### config.mk
export PLATFORM = ihp-sg13g2
export DESIGN_NAME = ext_uart_port
export DESIGN_NICKNAME = d
export VERILOG_FILES = /design/src/rtl/ext_uart_port.sv
export SDC_FILE = /design/constraint.sdc
export NUM_CORES = 1
export LEC_CHECK = 0
export BUFFER_PORTS_ARGS = -buffer_cell sg13g2_buf_2
export CAP_MARGIN = 5
export CORE_ASPECT_RATIO = 1.4
export CORE_UTILIZATION = 65
export DETAILED_ROUTE_END_ITERATION = 16
export PLACE_DENSITY = 0.95
export RECOVER_POWER = 25
export SLEW_MARGIN = 25
export SYNTH_ARGS = -nofsm -noshare
export SYNTH_HDL_FRONTEND = slang
export SYNTH_SLANG_ARGS = --single-unit
### constraint.sdc
create_clock -name clk -period 3.05 [get_ports clk]
set_clock_uncertainty 0.05 [all_clocks]
set_input_delay 0.7625 -clock clk [delete_from_list [all_inputs] [get_ports clk]]
set_output_delay 0.7625 -clock clk [all_outputs]
set_load 0.005 [all_outputs]
### src/rtl/ext_uart_port.sv
// EXT I/O peripheral: byte writes become 8N1 frames on txd, 8N1 frames on rxd are offered on the read port.
// Define EXT_UART_RX_FIFO_EN for a 2**FIFO_AW-deep RX FIFO; otherwise RX storage is one holding register.
module ext_uart_port #(
    parameter int unsigned DIVISOR = 434,
    parameter int unsigned FIFO_AW = 2
) (
    input  logic       clk,
    input  logic       reset,
    input  logic [7:0] cq,
    input  logic       cwre,
    output logic       cbsy,
    output logic [7:0] cd,
    output logic       crda,
    input  logic       cack,
    output logic       txd,
    input  logic       rxd,
    output logic       rx_overrun
);
    localparam logic [15:0] DIV_LAST = 16'(DIVISOR - 1);
    localparam logic [15:0] DIV_FULL = 16'(DIVISOR);
    localparam logic [15:0] DIV_HALF = 16'(DIVISOR / 2);

    if (DIVISOR < 4 || DIVISOR > 65535 || FIFO_AW < 1) begin : g_bad_param
        $error("ext_uart_port: DIVISOR or FIFO_AW out of range");
    end

    typedef enum logic [1:0] {S_IDLE, S_START, S_DATA, S_STOP} state_e;

    state_e      tx_state_q, tx_state_d;
    logic [15:0] tx_div_q, tx_div_d;
    logic [2:0]  tx_bit_q, tx_bit_d;
    logic [7:0]  tx_sh_q, tx_sh_d;

    always_ff @(posedge clk) begin
        if (!reset) begin
            tx_state_q <= S_IDLE;
            tx_div_q   <= '0;
            tx_bit_q   <= '0;
            tx_sh_q    <= '0;
        end else begin
            tx_state_q <= tx_state_d;
            tx_div_q   <= tx_div_d;
            tx_bit_q   <= tx_bit_d;
            tx_sh_q    <= tx_sh_d;
        end
    end

    always_comb begin
        tx_state_d = tx_state_q;
        tx_div_d   = tx_div_q;
        tx_bit_d   = tx_bit_q;
        tx_sh_d    = tx_sh_q;
        if (tx_state_q == S_IDLE) begin
            if (cwre) begin
                tx_state_d = S_START;
                tx_div_d   = '0;
                tx_bit_d   = '0;
                tx_sh_d    = cq;
            end
        end else if (tx_div_q == DIV_LAST) begin
            tx_div_d = '0;
            unique case (tx_state_q)
                S_START: tx_state_d = S_DATA;
                S_DATA: begin
                    tx_sh_d  = {1'b0, tx_sh_q[7:1]};
                    tx_bit_d = tx_bit_q + 3'd1;
                    if (tx_bit_q == 3'd7) tx_state_d = S_STOP;
                end
                default: tx_state_d = S_IDLE;
            endcase
        end else begin
            tx_div_d = tx_div_q + 16'd1;
        end
    end

    always_comb begin
        txd = 1'b1;
        if (tx_state_q == S_START)     txd = 1'b0;
        else if (tx_state_q == S_DATA) txd = tx_sh_q[0];
    end

    assign cbsy = (tx_state_q != S_IDLE);

    // RX: rx_s2_q is the synchronised line; rx_prev_q is its previous value for start-edge detection.
    logic        rx_s1_q, rx_s2_q, rx_prev_q;
    state_e      rx_state_q, rx_state_d;
    logic [15:0] rx_div_q, rx_div_d;
    logic [2:0]  rx_bit_q, rx_bit_d;
    logic [7:0]  rx_sh_q, rx_sh_d;
    logic        push;

    always_ff @(posedge clk) begin
        if (!reset) begin
            rx_s1_q    <= 1'b1;
            rx_s2_q    <= 1'b1;
            rx_prev_q  <= 1'b1;
            rx_state_q <= S_IDLE;
            rx_div_q   <= '0;
            rx_bit_q   <= '0;
            rx_sh_q    <= '0;
        end else begin
            rx_s1_q    <= rxd;
            rx_s2_q    <= rx_s1_q;
            rx_prev_q  <= rx_s2_q;
            rx_state_q <= rx_state_d;
            rx_div_q   <= rx_div_d;
            rx_bit_q   <= rx_bit_d;
            rx_sh_q    <= rx_sh_d;
        end
    end

    // The divider counts down and the line is sampled on the cycle it reads 1.
    always_comb begin
        rx_state_d = rx_state_q;
        rx_div_d   = rx_div_q;
        rx_bit_d   = rx_bit_q;
        rx_sh_d    = rx_sh_q;
        push       = 1'b0;
        if (rx_state_q == S_IDLE) begin
            if (rx_prev_q && !rx_s2_q) begin
                rx_state_d = S_START;
                rx_div_d   = DIV_HALF;
                rx_bit_d   = '0;
            end
        end else if (rx_div_q != 16'd1) begin
            rx_div_d = rx_div_q - 16'd1;
        end else begin
            rx_div_d = DIV_FULL;
            unique case (rx_state_q)
                S_START: begin
                    if (rx_s2_q) begin
                        rx_state_d = S_IDLE;
                        rx_div_d   = '0;
                    end else begin
                        rx_state_d = S_DATA;
                    end
                end
                S_DATA: begin
                    rx_sh_d  = {rx_s2_q, rx_sh_q[7:1]};
                    rx_bit_d = rx_bit_q + 3'd1;
                    if (rx_bit_q == 3'd7) rx_state_d = S_STOP;
                end
                default: begin
                    rx_state_d = S_IDLE;
                    rx_div_d   = '0;
                    push       = rx_s2_q;
                end
            endcase
        end
    end

`ifdef EXT_UART_RX_FIFO_EN
    localparam int unsigned DEPTH = 1 << FIFO_AW;
    localparam logic [FIFO_AW:0] PTR_ONE = 1;

    logic [7:0]       mem_q [DEPTH];
    logic [FIFO_AW:0] wptr_q, rptr_q;
    logic             ovr_q, empty, full, pop, wr;

    assign empty = (wptr_q == rptr_q);
    assign full  = (wptr_q[FIFO_AW] != rptr_q[FIFO_AW]) &&
                   (wptr_q[FIFO_AW-1:0] == rptr_q[FIFO_AW-1:0]);
    assign pop   = cack && !empty;
    assign wr    = push && (!full || pop);

    always_ff @(posedge clk) begin
        if (!reset) begin
            for (int unsigned i = 0; i < DEPTH; i++) mem_q[i] <= '0;
            wptr_q <= '0;
            rptr_q <= '0;
            ovr_q  <= 1'b0;
        end else begin
            if (wr) begin
                mem_q[wptr_q[FIFO_AW-1:0]] <= rx_sh_q;
                wptr_q <= wptr_q + PTR_ONE;
            end
            if (pop) rptr_q <= rptr_q + PTR_ONE;
            ovr_q <= push && full && !pop;
        end
    end

    assign cd   = mem_q[rptr_q[FIFO_AW-1:0]];
    assign crda = !empty;
`else
    logic [7:0] hold_q;
    logic       full_q, ovr_q, pop;

    assign pop = cack && full_q;

    always_ff @(posedge clk) begin
        if (!reset) begin
            hold_q <= '0;
            full_q <= 1'b0;
            ovr_q  <= 1'b0;
        end else begin
            if (push && (!full_q || pop)) hold_q <= rx_sh_q;
            if (push)     full_q <= 1'b1;
            else if (pop) full_q <= 1'b0;
            ovr_q <= push && full_q && !pop;
        end
    end

    assign cd   = hold_q;
    assign crda = full_q;
`endif

    assign rx_overrun = ovr_q;
endmodule

==> results of run 1 <==
## path summary, 6_finish.rpt
| path | start | to | slack, ps | depth (start not counted) |
|---|---|---|---|---|
| worst max register to register | rx_div_q[5] | cd[3] | 1250 | 7 |
| worst max-delay path | tx_state_q[0] | txd | 1170 | 5 |
| worst min register to register | rx_s1_q | rx_s2_q | 210 | 1 |
| worst min-delay path | rx_s1_q | rx_s2_q | 210 | 1 |
## cells in the final DEF (no fill, tap or decap)
cell type  count
nor3_2         3
nor3_1        10
inv_1         32
nor4_2         4
nand3b_1       8
nand2_1       48
nor2_2         3
a221oi_1      12
xnor2_1        4
nand2_2        1
and2_1        11
nor2b_1        7
xor2_1         1
a21o_1         4
nand2b_1      27
buf_2         23
and4_1         2
a21oi_2        1
or2_1          3
dfrbpq_1      71
nand3_1       22
and3_1         5
nand4_1       10
nor4_1         8
buf_1         24
buf_4          1
or4_1          1
buf_8         16
or3_1          1
a22oi_1        4
a21oi_1       48
nor2_1        32
o21ai_1       33
tiehi         71
mux2_1         6
## cell type report
| class | instances | area [um2] | share of cell area, % |
|---|---|---|---|
| Clock buffer | 17 | 392 | 4.87 |
| Inverter | 23 | 125 | 1.56 |
| Clock inverter | 9 | 49.0 | 0.609 |
| Timing Repair Buffer | 47 | 383 | 4.76 |
| Sequential cell | 71 | 3480 | 43.2 |
| Tie cell | 71 | 515 | 6.41 |
| Multi-Input combinational cell | 319 | 3100 | 38.6 |
## state kept, by name, indices dropped and copies added, names as in the netlist
signal      cells
cd              8
tx_sh_q         8
rx_overrun      1
tx_state_q      2
rx_state_q      2
crda            1
rx_s2_q         1
tx_bit_q        3
tx_div_q       16
rx_sh_q         8
rx_prev_q       1
rx_s1_q         1
rx_bit_q        3
rx_div_q       16
## power by group
part / total [mW] / internal [mW] / switching [mW]
logic: 0.126 / 0.0429 / 0.0831
registers: 1.30 / 1.29 / 0.0145
clock network: 0.654 / 0.403 / 0.251
total: 2.08 / 1.73 / 0.348
## kinds of logic (layout without fill, tap and decap cells)
logic type / after synthesis / in the layout / share of synthesized area [%]
simple gates: 206 / 206 / 27.9
compound gates: 102 / 102 / 14.7
flops: 71 / 71 / 50.3
buf+inv: 44 / 96 / 4.33
mux: 6 / 6 / 1.57
xor+xnor: 5 / 5 / 1.05
other cells: 1 / 71 / 0.105
## stage by stage
stage / setup slack (ps) / instances / total power [mW] / utilization (%)
floorplan: 1430 / 505 / 1.40 / -
global placement: 1170 / 531 / 1.43 / 75.0
detailed placement: 1150 / 531 / 1.44 / 75.0
CTS: 1140 / 557 / 2.09 / 79.3
global route: 1070 / 557 / 2.15 / 79.0
finish: 1170 / 557 / 2.08 / 79.0
## routing by layer
layer / vias up / global-route usage, %
Metal1: 1748 / -
Metal3: 158 / 10.8
Metal4: 0 / 0.482
Metal5: - / 0
Metal2: 1478 / 26.0
==> flow_summary.yaml, run 1 <==
route:
  wl_um: 11500
  vias_per_cell: 6.08
  drt_iter0_drc: 329
  wl_metal2_um: 6750
  ant_nets: 0
  dr_wl_metal3_um: 3970
  drc: 0
  metal4_length_um: 832
  wire_per_inst_um: 20.7
  vias: 3384
  first_pass_iters: 5
  topRoutingLayerUsed: "Metal4"
cts:
  hold_buffers: 0
  h-tree-depth: 4
  root_buffer: "buf_4"
  clk_path_buf_depth: 2
  cts_setup_buffers: 0
  cts.clk_slew.worst_paths_ps: 30
  numCtsBuffers: 17
  clock_latency_ps: 330
  ctsResizeCount: 0
  cts_sinks: 71
  cts_tree: "built"
timing:
  drv_fanout: 1
  holdWs_ps: 210
  finalHoldViolations: 0
  period_share_pct: 61.6
  rsz0062_at_grt: "no"
  tns_ps: 0
  worst-slew-pin-transition_ps: 527
  period_minus_slack_ps: 1880
  max_freq_ghz: 0.532
  maxSlewHeadroom_pct: 79.0
  setup_viol: 0
  drv_slew: 0
finish:
  n_antenna_cell: 0
  area_growth_pct: 16.3
  fillers: 393
  nets: 563
  layout-drive-gt1-share_pct: 9.34
  final_cell_area_um2: 8050
synth:
  ys_types: 34
  ys_ff_latch: 71
  synth.most_common_cell: "dfrbpq_1"
  synth_cells: 435
  avgSynthCellArea_um2: 15.9
  syn_area_um2: 6920
  post-synth-top-area-fraction_pct: 50.3
  netlist_top_cells_area: "dfrbpq_1, a21oi_1, nand2_1"
  yosysSeqAreaShare_pct: 50.3
  synth_top_cell_by_area: "dfrbpq_1"
  synth_flop_cell: "dfrbpq_1"
  synth_commonest_cells: "dfrbpq_1, a21oi_1, nand2_1"
  yosys_warnings: 1
global_routing:
  groute.usage.overall_pct: 8.90
  globalRoute.totalOverflow: 0
  grt_pass1_vias: 3158
  antenna_found_initial: 0
  grt_pass1_wl_um: 19300
  grt_max_degree: 17
flow_run:
  maxCapViolations: 0
critical_path:
  critPathKind: "register to primary output"
  cp_slowest_cell: "dfrbpq_1"
  required_ps: 2240
  crit_arrival_ps: 1070
  cpPeakStageDelay_ps: 250
  critPathBufInv: 2
  end_kind: "primary output"
  cpLargestDelayFamily: "buffers and inverters"
  cp-start-kind: "register"
  crit_chain: "buf_1 > nand2b_1 > nor2_1 > a21oi_1 > buf_2"
  crit_fanout: 8
floorplan:
  dieHeight_um: 157
  nWellTaps: 0
  coreArea_um2: 10200
  design.portCount: 25
  fp.dieW_um: 122
  die_area_um2: 19200
  placementRows: 31
  initial_core_util_pct: 67.9
power_and_ir_drop:
  powerDensity_nw_per_um2: 259
  leakage_nw: 182
  ir_worst_vdd_uv: 1620
placed_design:
  place_area_um2: 7640
  globalplace.congestion: 0.464
  io_buffer_count: 24
  post-dp-hpwl_um: 8690
hold_path:
  hold_class: "register to register"
run_status:
  violations: "fanout limit"
  status: "finished, violations left"
Power figures use the tool's default switching activity.
==> run 2, diff against run 1 <==
--- a/config.mk
+++ b/config.mk
@@ -8,9 +8,9 @@
 export BUFFER_PORTS_ARGS = -buffer_cell sg13g2_buf_2
 export CAP_MARGIN = 5
 export CORE_ASPECT_RATIO = 1.4
-export CORE_UTILIZATION = 65
+export CORE_UTILIZATION = 54
 export DETAILED_ROUTE_END_ITERATION = 16
-export PLACE_DENSITY = 0.95
+export PLACE_DENSITY = 0.88
 export RECOVER_POWER = 25
 export SLEW_MARGIN = 25
 export SYNTH_ARGS = -nofsm -noshare
==> constraint.sdc (replaced) <==
create_clock -name clk -period 1.5 [get_ports clk]
set_clock_uncertainty 0.05 [all_clocks]
set_input_delay 0.375 -clock clk [delete_from_list [all_inputs] [get_ports clk]]
set_output_delay 0.375 -clock clk [all_outputs]
set_load 0.005 [all_outputs]
==> flow_summary.yaml, run 2 (synthesis gave the netlist of run 1 again) <==
floorplan:
  design.portCount: 25
  placementRows: 35
  dieHeight_um: 169
  coreArea_um2: 12600
  fp.dieW_um: 131
  initial_core_util_pct: 55.0
  die_area_um2: 22100
  nWellTaps: 0
timing:
  period_share_pct: 93.0
  rsz0062_at_grt: "no"
  drv_fanout: 1
  worst-slew-pin-transition_ps: 281
  setup_viol: 0
  max_freq_ghz: 0.717
  drv_slew: 0
  tns_ps: 0
  period_minus_slack_ps: 1390
  maxSlewHeadroom_pct: 88.8
  finalHoldViolations: 0
finish:
  fillers: 630
  area_growth_pct: 18.5
  layout-drive-gt1-share_pct: 9.04
  nets: 581
  n_antenna_cell: 0
  reg_top3: "rx_div_q x16, tx_div_q x16"
  layout_common_cells: "dfrbpq_1, tiehi, a21oi_1, nand2_1, buf_1"
cts:
  numCtsBuffers: 17
  h-tree-depth: 4
  root_buffer: "buf_4"
  cts_sinks: 71
  cts.clk_slew.worst_paths_ps: 30
  cts_setup_buffers: 0
  clk_path_buf_depth: 2
  cts_tree: "built"
  clock_latency_ps: 340
global_routing:
  grt_max_degree: 17
  grt_pass1_vias: 3219
  grt_pass1_wl_um: 19900
  antenna_found_initial: 0
  globalRoute.totalOverflow: 0
  groute.usage.overall_pct: 7.98
route:
  dr_wl_metal3_um: 4050
  drc: 0
  wl_metal2_um: 7230
  vias: 3487
  wl_um: 12000
  wire_per_inst_um: 20.9
  first_pass_iters: 5
  metal4_length_um: 716
  vias_per_cell: 6.06
  topRoutingLayerUsed: "Metal5"
  ant_nets: 0
  drt_iter0_drc: 276
power_and_ir_drop:
  powerDensity_nw_per_um2: 520
  leakage_nw: 312
  ir_worst_vdd_uv: 7330
  power_mw: 4.26
critical_path:
  reg2reg_slack_ps: 130
  critPathKind: "register to primary output"
  cp-start-kind: "register"
  crit_arrival_ps: 970
  end_kind: "primary output"
  required_ps: 1070
  crit_fanout: 8
placed_design:
  io_buffer_count: 24
  post-dp-hpwl_um: 9200
  globalplace.congestion: 0.481
run_status:
  violations: "fanout limit"
  status: "finished, violations left"
hold_path:
  hold_class: "input pin to register"
flow_run:
  maxCapViolations: 0
run 2: cell types whose count changed in the layout (fill, tap and decap cells not counted):
cell / previous run / this run
inv_1: 32 / 31
buf_1: 24 / 46
buf_2: 23 / 19
nor3_1: 10 / 9
inv_2: 0 / 1
nor3_2: 3 / 4
nor4_1: 8 / 6
nor4_2: 4 / 6
run 2: worst paths after layout:
| kind | cells after the start | end | from |
|---|---|---|---|
| hold / removal | 2 | rx_s1_q | rxd |
| hold reg to reg | 2 | cd[0] | rx_sh_q[0] |
| setup reg to reg | 7 | cd[4] | rx_div_q[2] |
| setup / recovery | 5 | txd | tx_state_q[1] |
run 2: through the flow:
step	util, %	worst slack (ps)	area, um2	hold WS (ps)	cells
6_report	65.2	105	8200	171	575
5_1_grt	65.2	5.74	8200	153	575
4_1_cts	65.3	32.1	8210	162	575
3_5_place_dp	61.8	131	7770	231	549
3_3_place_gp	61.8	199	7770	208	549
2_1_floorplan	-	252	7420	203	505
run 2: power by group:
group,switching (mW),internal [mW],total (mW)
Clock,0.519,0.821,1.34
Sequential,0.0284,2.62,2.65
Combinational,0.177,0.0992,0.276
run 2: worst max-delay path: stages, from the launching register on:
cell	delay (ps)
dfrbpq_1	200
buf_2	130
nand2b_1	100
nor2_1	70
a21oi_1	40
buf_2	90
run 2: timing repair:
item	4_1_cts	5_1_grt
hold buffers	0	0
hold endpoints to repair	0	0
endpoints found under the setup margin	0	1
resized for setup	0	3
run 2: cell type report:
cell class | instances | area (um2) | area share, %
timing repair buffer | 65 | 506 | 6.17
clock buffer | 17 | 392 | 4.78
clock inverter | 9 | 49.0 | 0.597
tie | 71 | 515 | 6.28
sequential | 71 | 3480 | 42.4
multi-input combinational | 319 | 3130 | 38.2
inverter | 23 | 127 | 1.55
run 2: layer usage:
layer | up-vias | GRT usage [%]
Metal5 | - | 0
Metal1 | 1787 | -
Metal3 | 143 | 9.21
Metal4 | 4 | 0.389
Metal2 | 1553 | 24.6
==> run 3, diff against run 2 <==
--- a/config.mk
+++ b/config.mk
@@ -5,11 +5,12 @@
 export SDC_FILE = /design/constraint.sdc
 export NUM_CORES = 1
 export LEC_CHECK = 0
-export BUFFER_PORTS_ARGS = -buffer_cell sg13g2_buf_2
 export CAP_MARGIN = 5
 export CORE_ASPECT_RATIO = 1.4
-export CORE_UTILIZATION = 54
+export CORE_UTILIZATION = 56
+export CTS_CLUSTER_DIAMETER = 80
 export DETAILED_ROUTE_END_ITERATION = 16
+export DONT_BUFFER_PORTS = 1
 export PLACE_DENSITY = 0.88
 export RECOVER_POWER = 25
 export SLEW_MARGIN = 25
==> flow_summary.yaml, run 3 (synthesis gave the netlist of run 1 again) <==
critical_path:
  critPathKind: "register to register"
  rr_startpoint: "tx_div_q[3]"
  critPathCapture: "tx_sh_q[6]"
  crit_fanout: 8
  cp-start-kind: "register"
  startpoint: "tx_div_q[3]"
  reg2regPathDepth: 5
  reg2reg_to: "tx_sh_q[6]"
  reg2reg_slack_ps: 100
  required_ps: 1640
  crit_arrival_ps: 1540
  end_kind: "register"
floorplan:
  coreArea_um2: 12000
  fp.dieW_um: 129
  placementRows: 34
  initial_core_util_pct: 57.5
  design.portCount: 25
  nWellTaps: 0
  die_area_um2: 21500
  dieHeight_um: 166
power_and_ir_drop:
  powerDensity_nw_per_um2: 534
  leakage_nw: 293
  power_mw: 4.22
  ir_worst_vdd_uv: 5370
route:
  vias: 3219
  wl_metal2_um: 6590
  first_pass_iters: 4
  ant_nets: 0
  metal4_length_um: 931
  drc: 0
  drt_iter0_drc: 241
  dr_wl_metal3_um: 3920
  wire_per_inst_um: 21.3
  wl_um: 11400
  vias_per_cell: 5.98
cts:
  h-tree-depth: 4
  clk_path_buf_depth: 2
  numCtsBuffers: 17
  ctsResizeCount: 0
  cts_tree: "built"
  root_buffer: "buf_4"
  cts_setup_buffers: 0
  cts.clk_slew.worst_paths_ps: 30
  hold_buffers: 0
  clock_latency_ps: 330
  cts_sinks: 71
timing:
  fin_ws_ps: 102
  period_minus_slack_ps: 1400
  period_share_pct: 93.2
  setup_viol: 0
  holdWs_ps: 76.0
  tns_ps: 0
  worst-slew-pin-transition_ps: 287
  max_freq_ghz: 0.715
  drv_slew: 0
  drv_fanout: 1
  rsz0062_at_grt: "no"
  finalHoldViolations: 0
  maxSlewHeadroom_pct: 88.6
finish:
  n_antenna_cell: 0
  final_cells: 538
  nets: 544
  reg_top3: "rx_div_q x16, tx_div_q x16"
  layout-drive-gt1-share_pct: 6.51
  layout_common_cells: "dfrbpq_1, tiehi, a21oi_1, nand2_1"
  area_growth_pct: 14.3
  final_core_util_pct: 65.7
  fillers: 590
  final_cell_area_um2: 7910
placed_design:
  place_area_um2: 7460
  io_buffer_count: 0
  dp.cells: 512
  post-dp-hpwl_um: 8690
  globalplace.congestion: 0.483
  post-place-ws_ps: 72.4
run_status:
  status: "finished, violations left"
  violations: "fanout limit"
flow_run:
  maxCapViolations: 0
global_routing:
  grt_max_degree: 29
  globalRoute.totalOverflow: 0
  grt_pass1_wl_um: 19100
  groute.usage.overall_pct: 7.88
  antenna_found_initial: 0
  grt_pass1_vias: 3059
hold_path:
  hold_class: "input pin to register"
[run 3: worst min-delay path by stage]
stage               startpoint   endpoint  slack, ps  depth (start not counted)
finish                   reset  rx_prev_q         80                          1
global route             reset  rx_prev_q         50                          1
CTS                      reset  rx_prev_q         70                          1
detailed placement     rx_s1_q    rx_s2_q        220                          1
global placement       rx_s1_q    rx_s2_q        210                          1
floorplan              rx_s1_q    rx_s2_q        200                          1
[run 3: critical path, cell delays in order (launching register included)]
cell and delay (ps):
dfrbpq_1 240, or4_1 250, nor4_2 210, nand2_1 230, nor2_2 180, a221oi_1 120
[run 3: layer usage]
metal	GRT usage [%]	vias up	share of wire, %
Metal5	0	-	0
Metal3	10.0	129	34
Metal2	22.3	1379	58
Metal4	0.398	0	8.1
Metal1	-	1711	-
[run 3: power by group]
part,switching (mW),total [mW],internal (mW)
sequential,0.0291,2.65,2.62
clock,0.513,1.33,0.821
combinational,0.160,0.243,0.0825
total,0.702,4.22,3.52
[run 3: area by class of cell]
cell class,instances,area (um2),area share [%]
clock buffer,17,392,4.96
clock inverter,9,49.0,0.619
inverter,23,125,1.58
multi-input combinational,319,3140,39.7
sequential,71,3480,44.0
tie,71,515,6.52
timing repair buffer,28,207,2.62
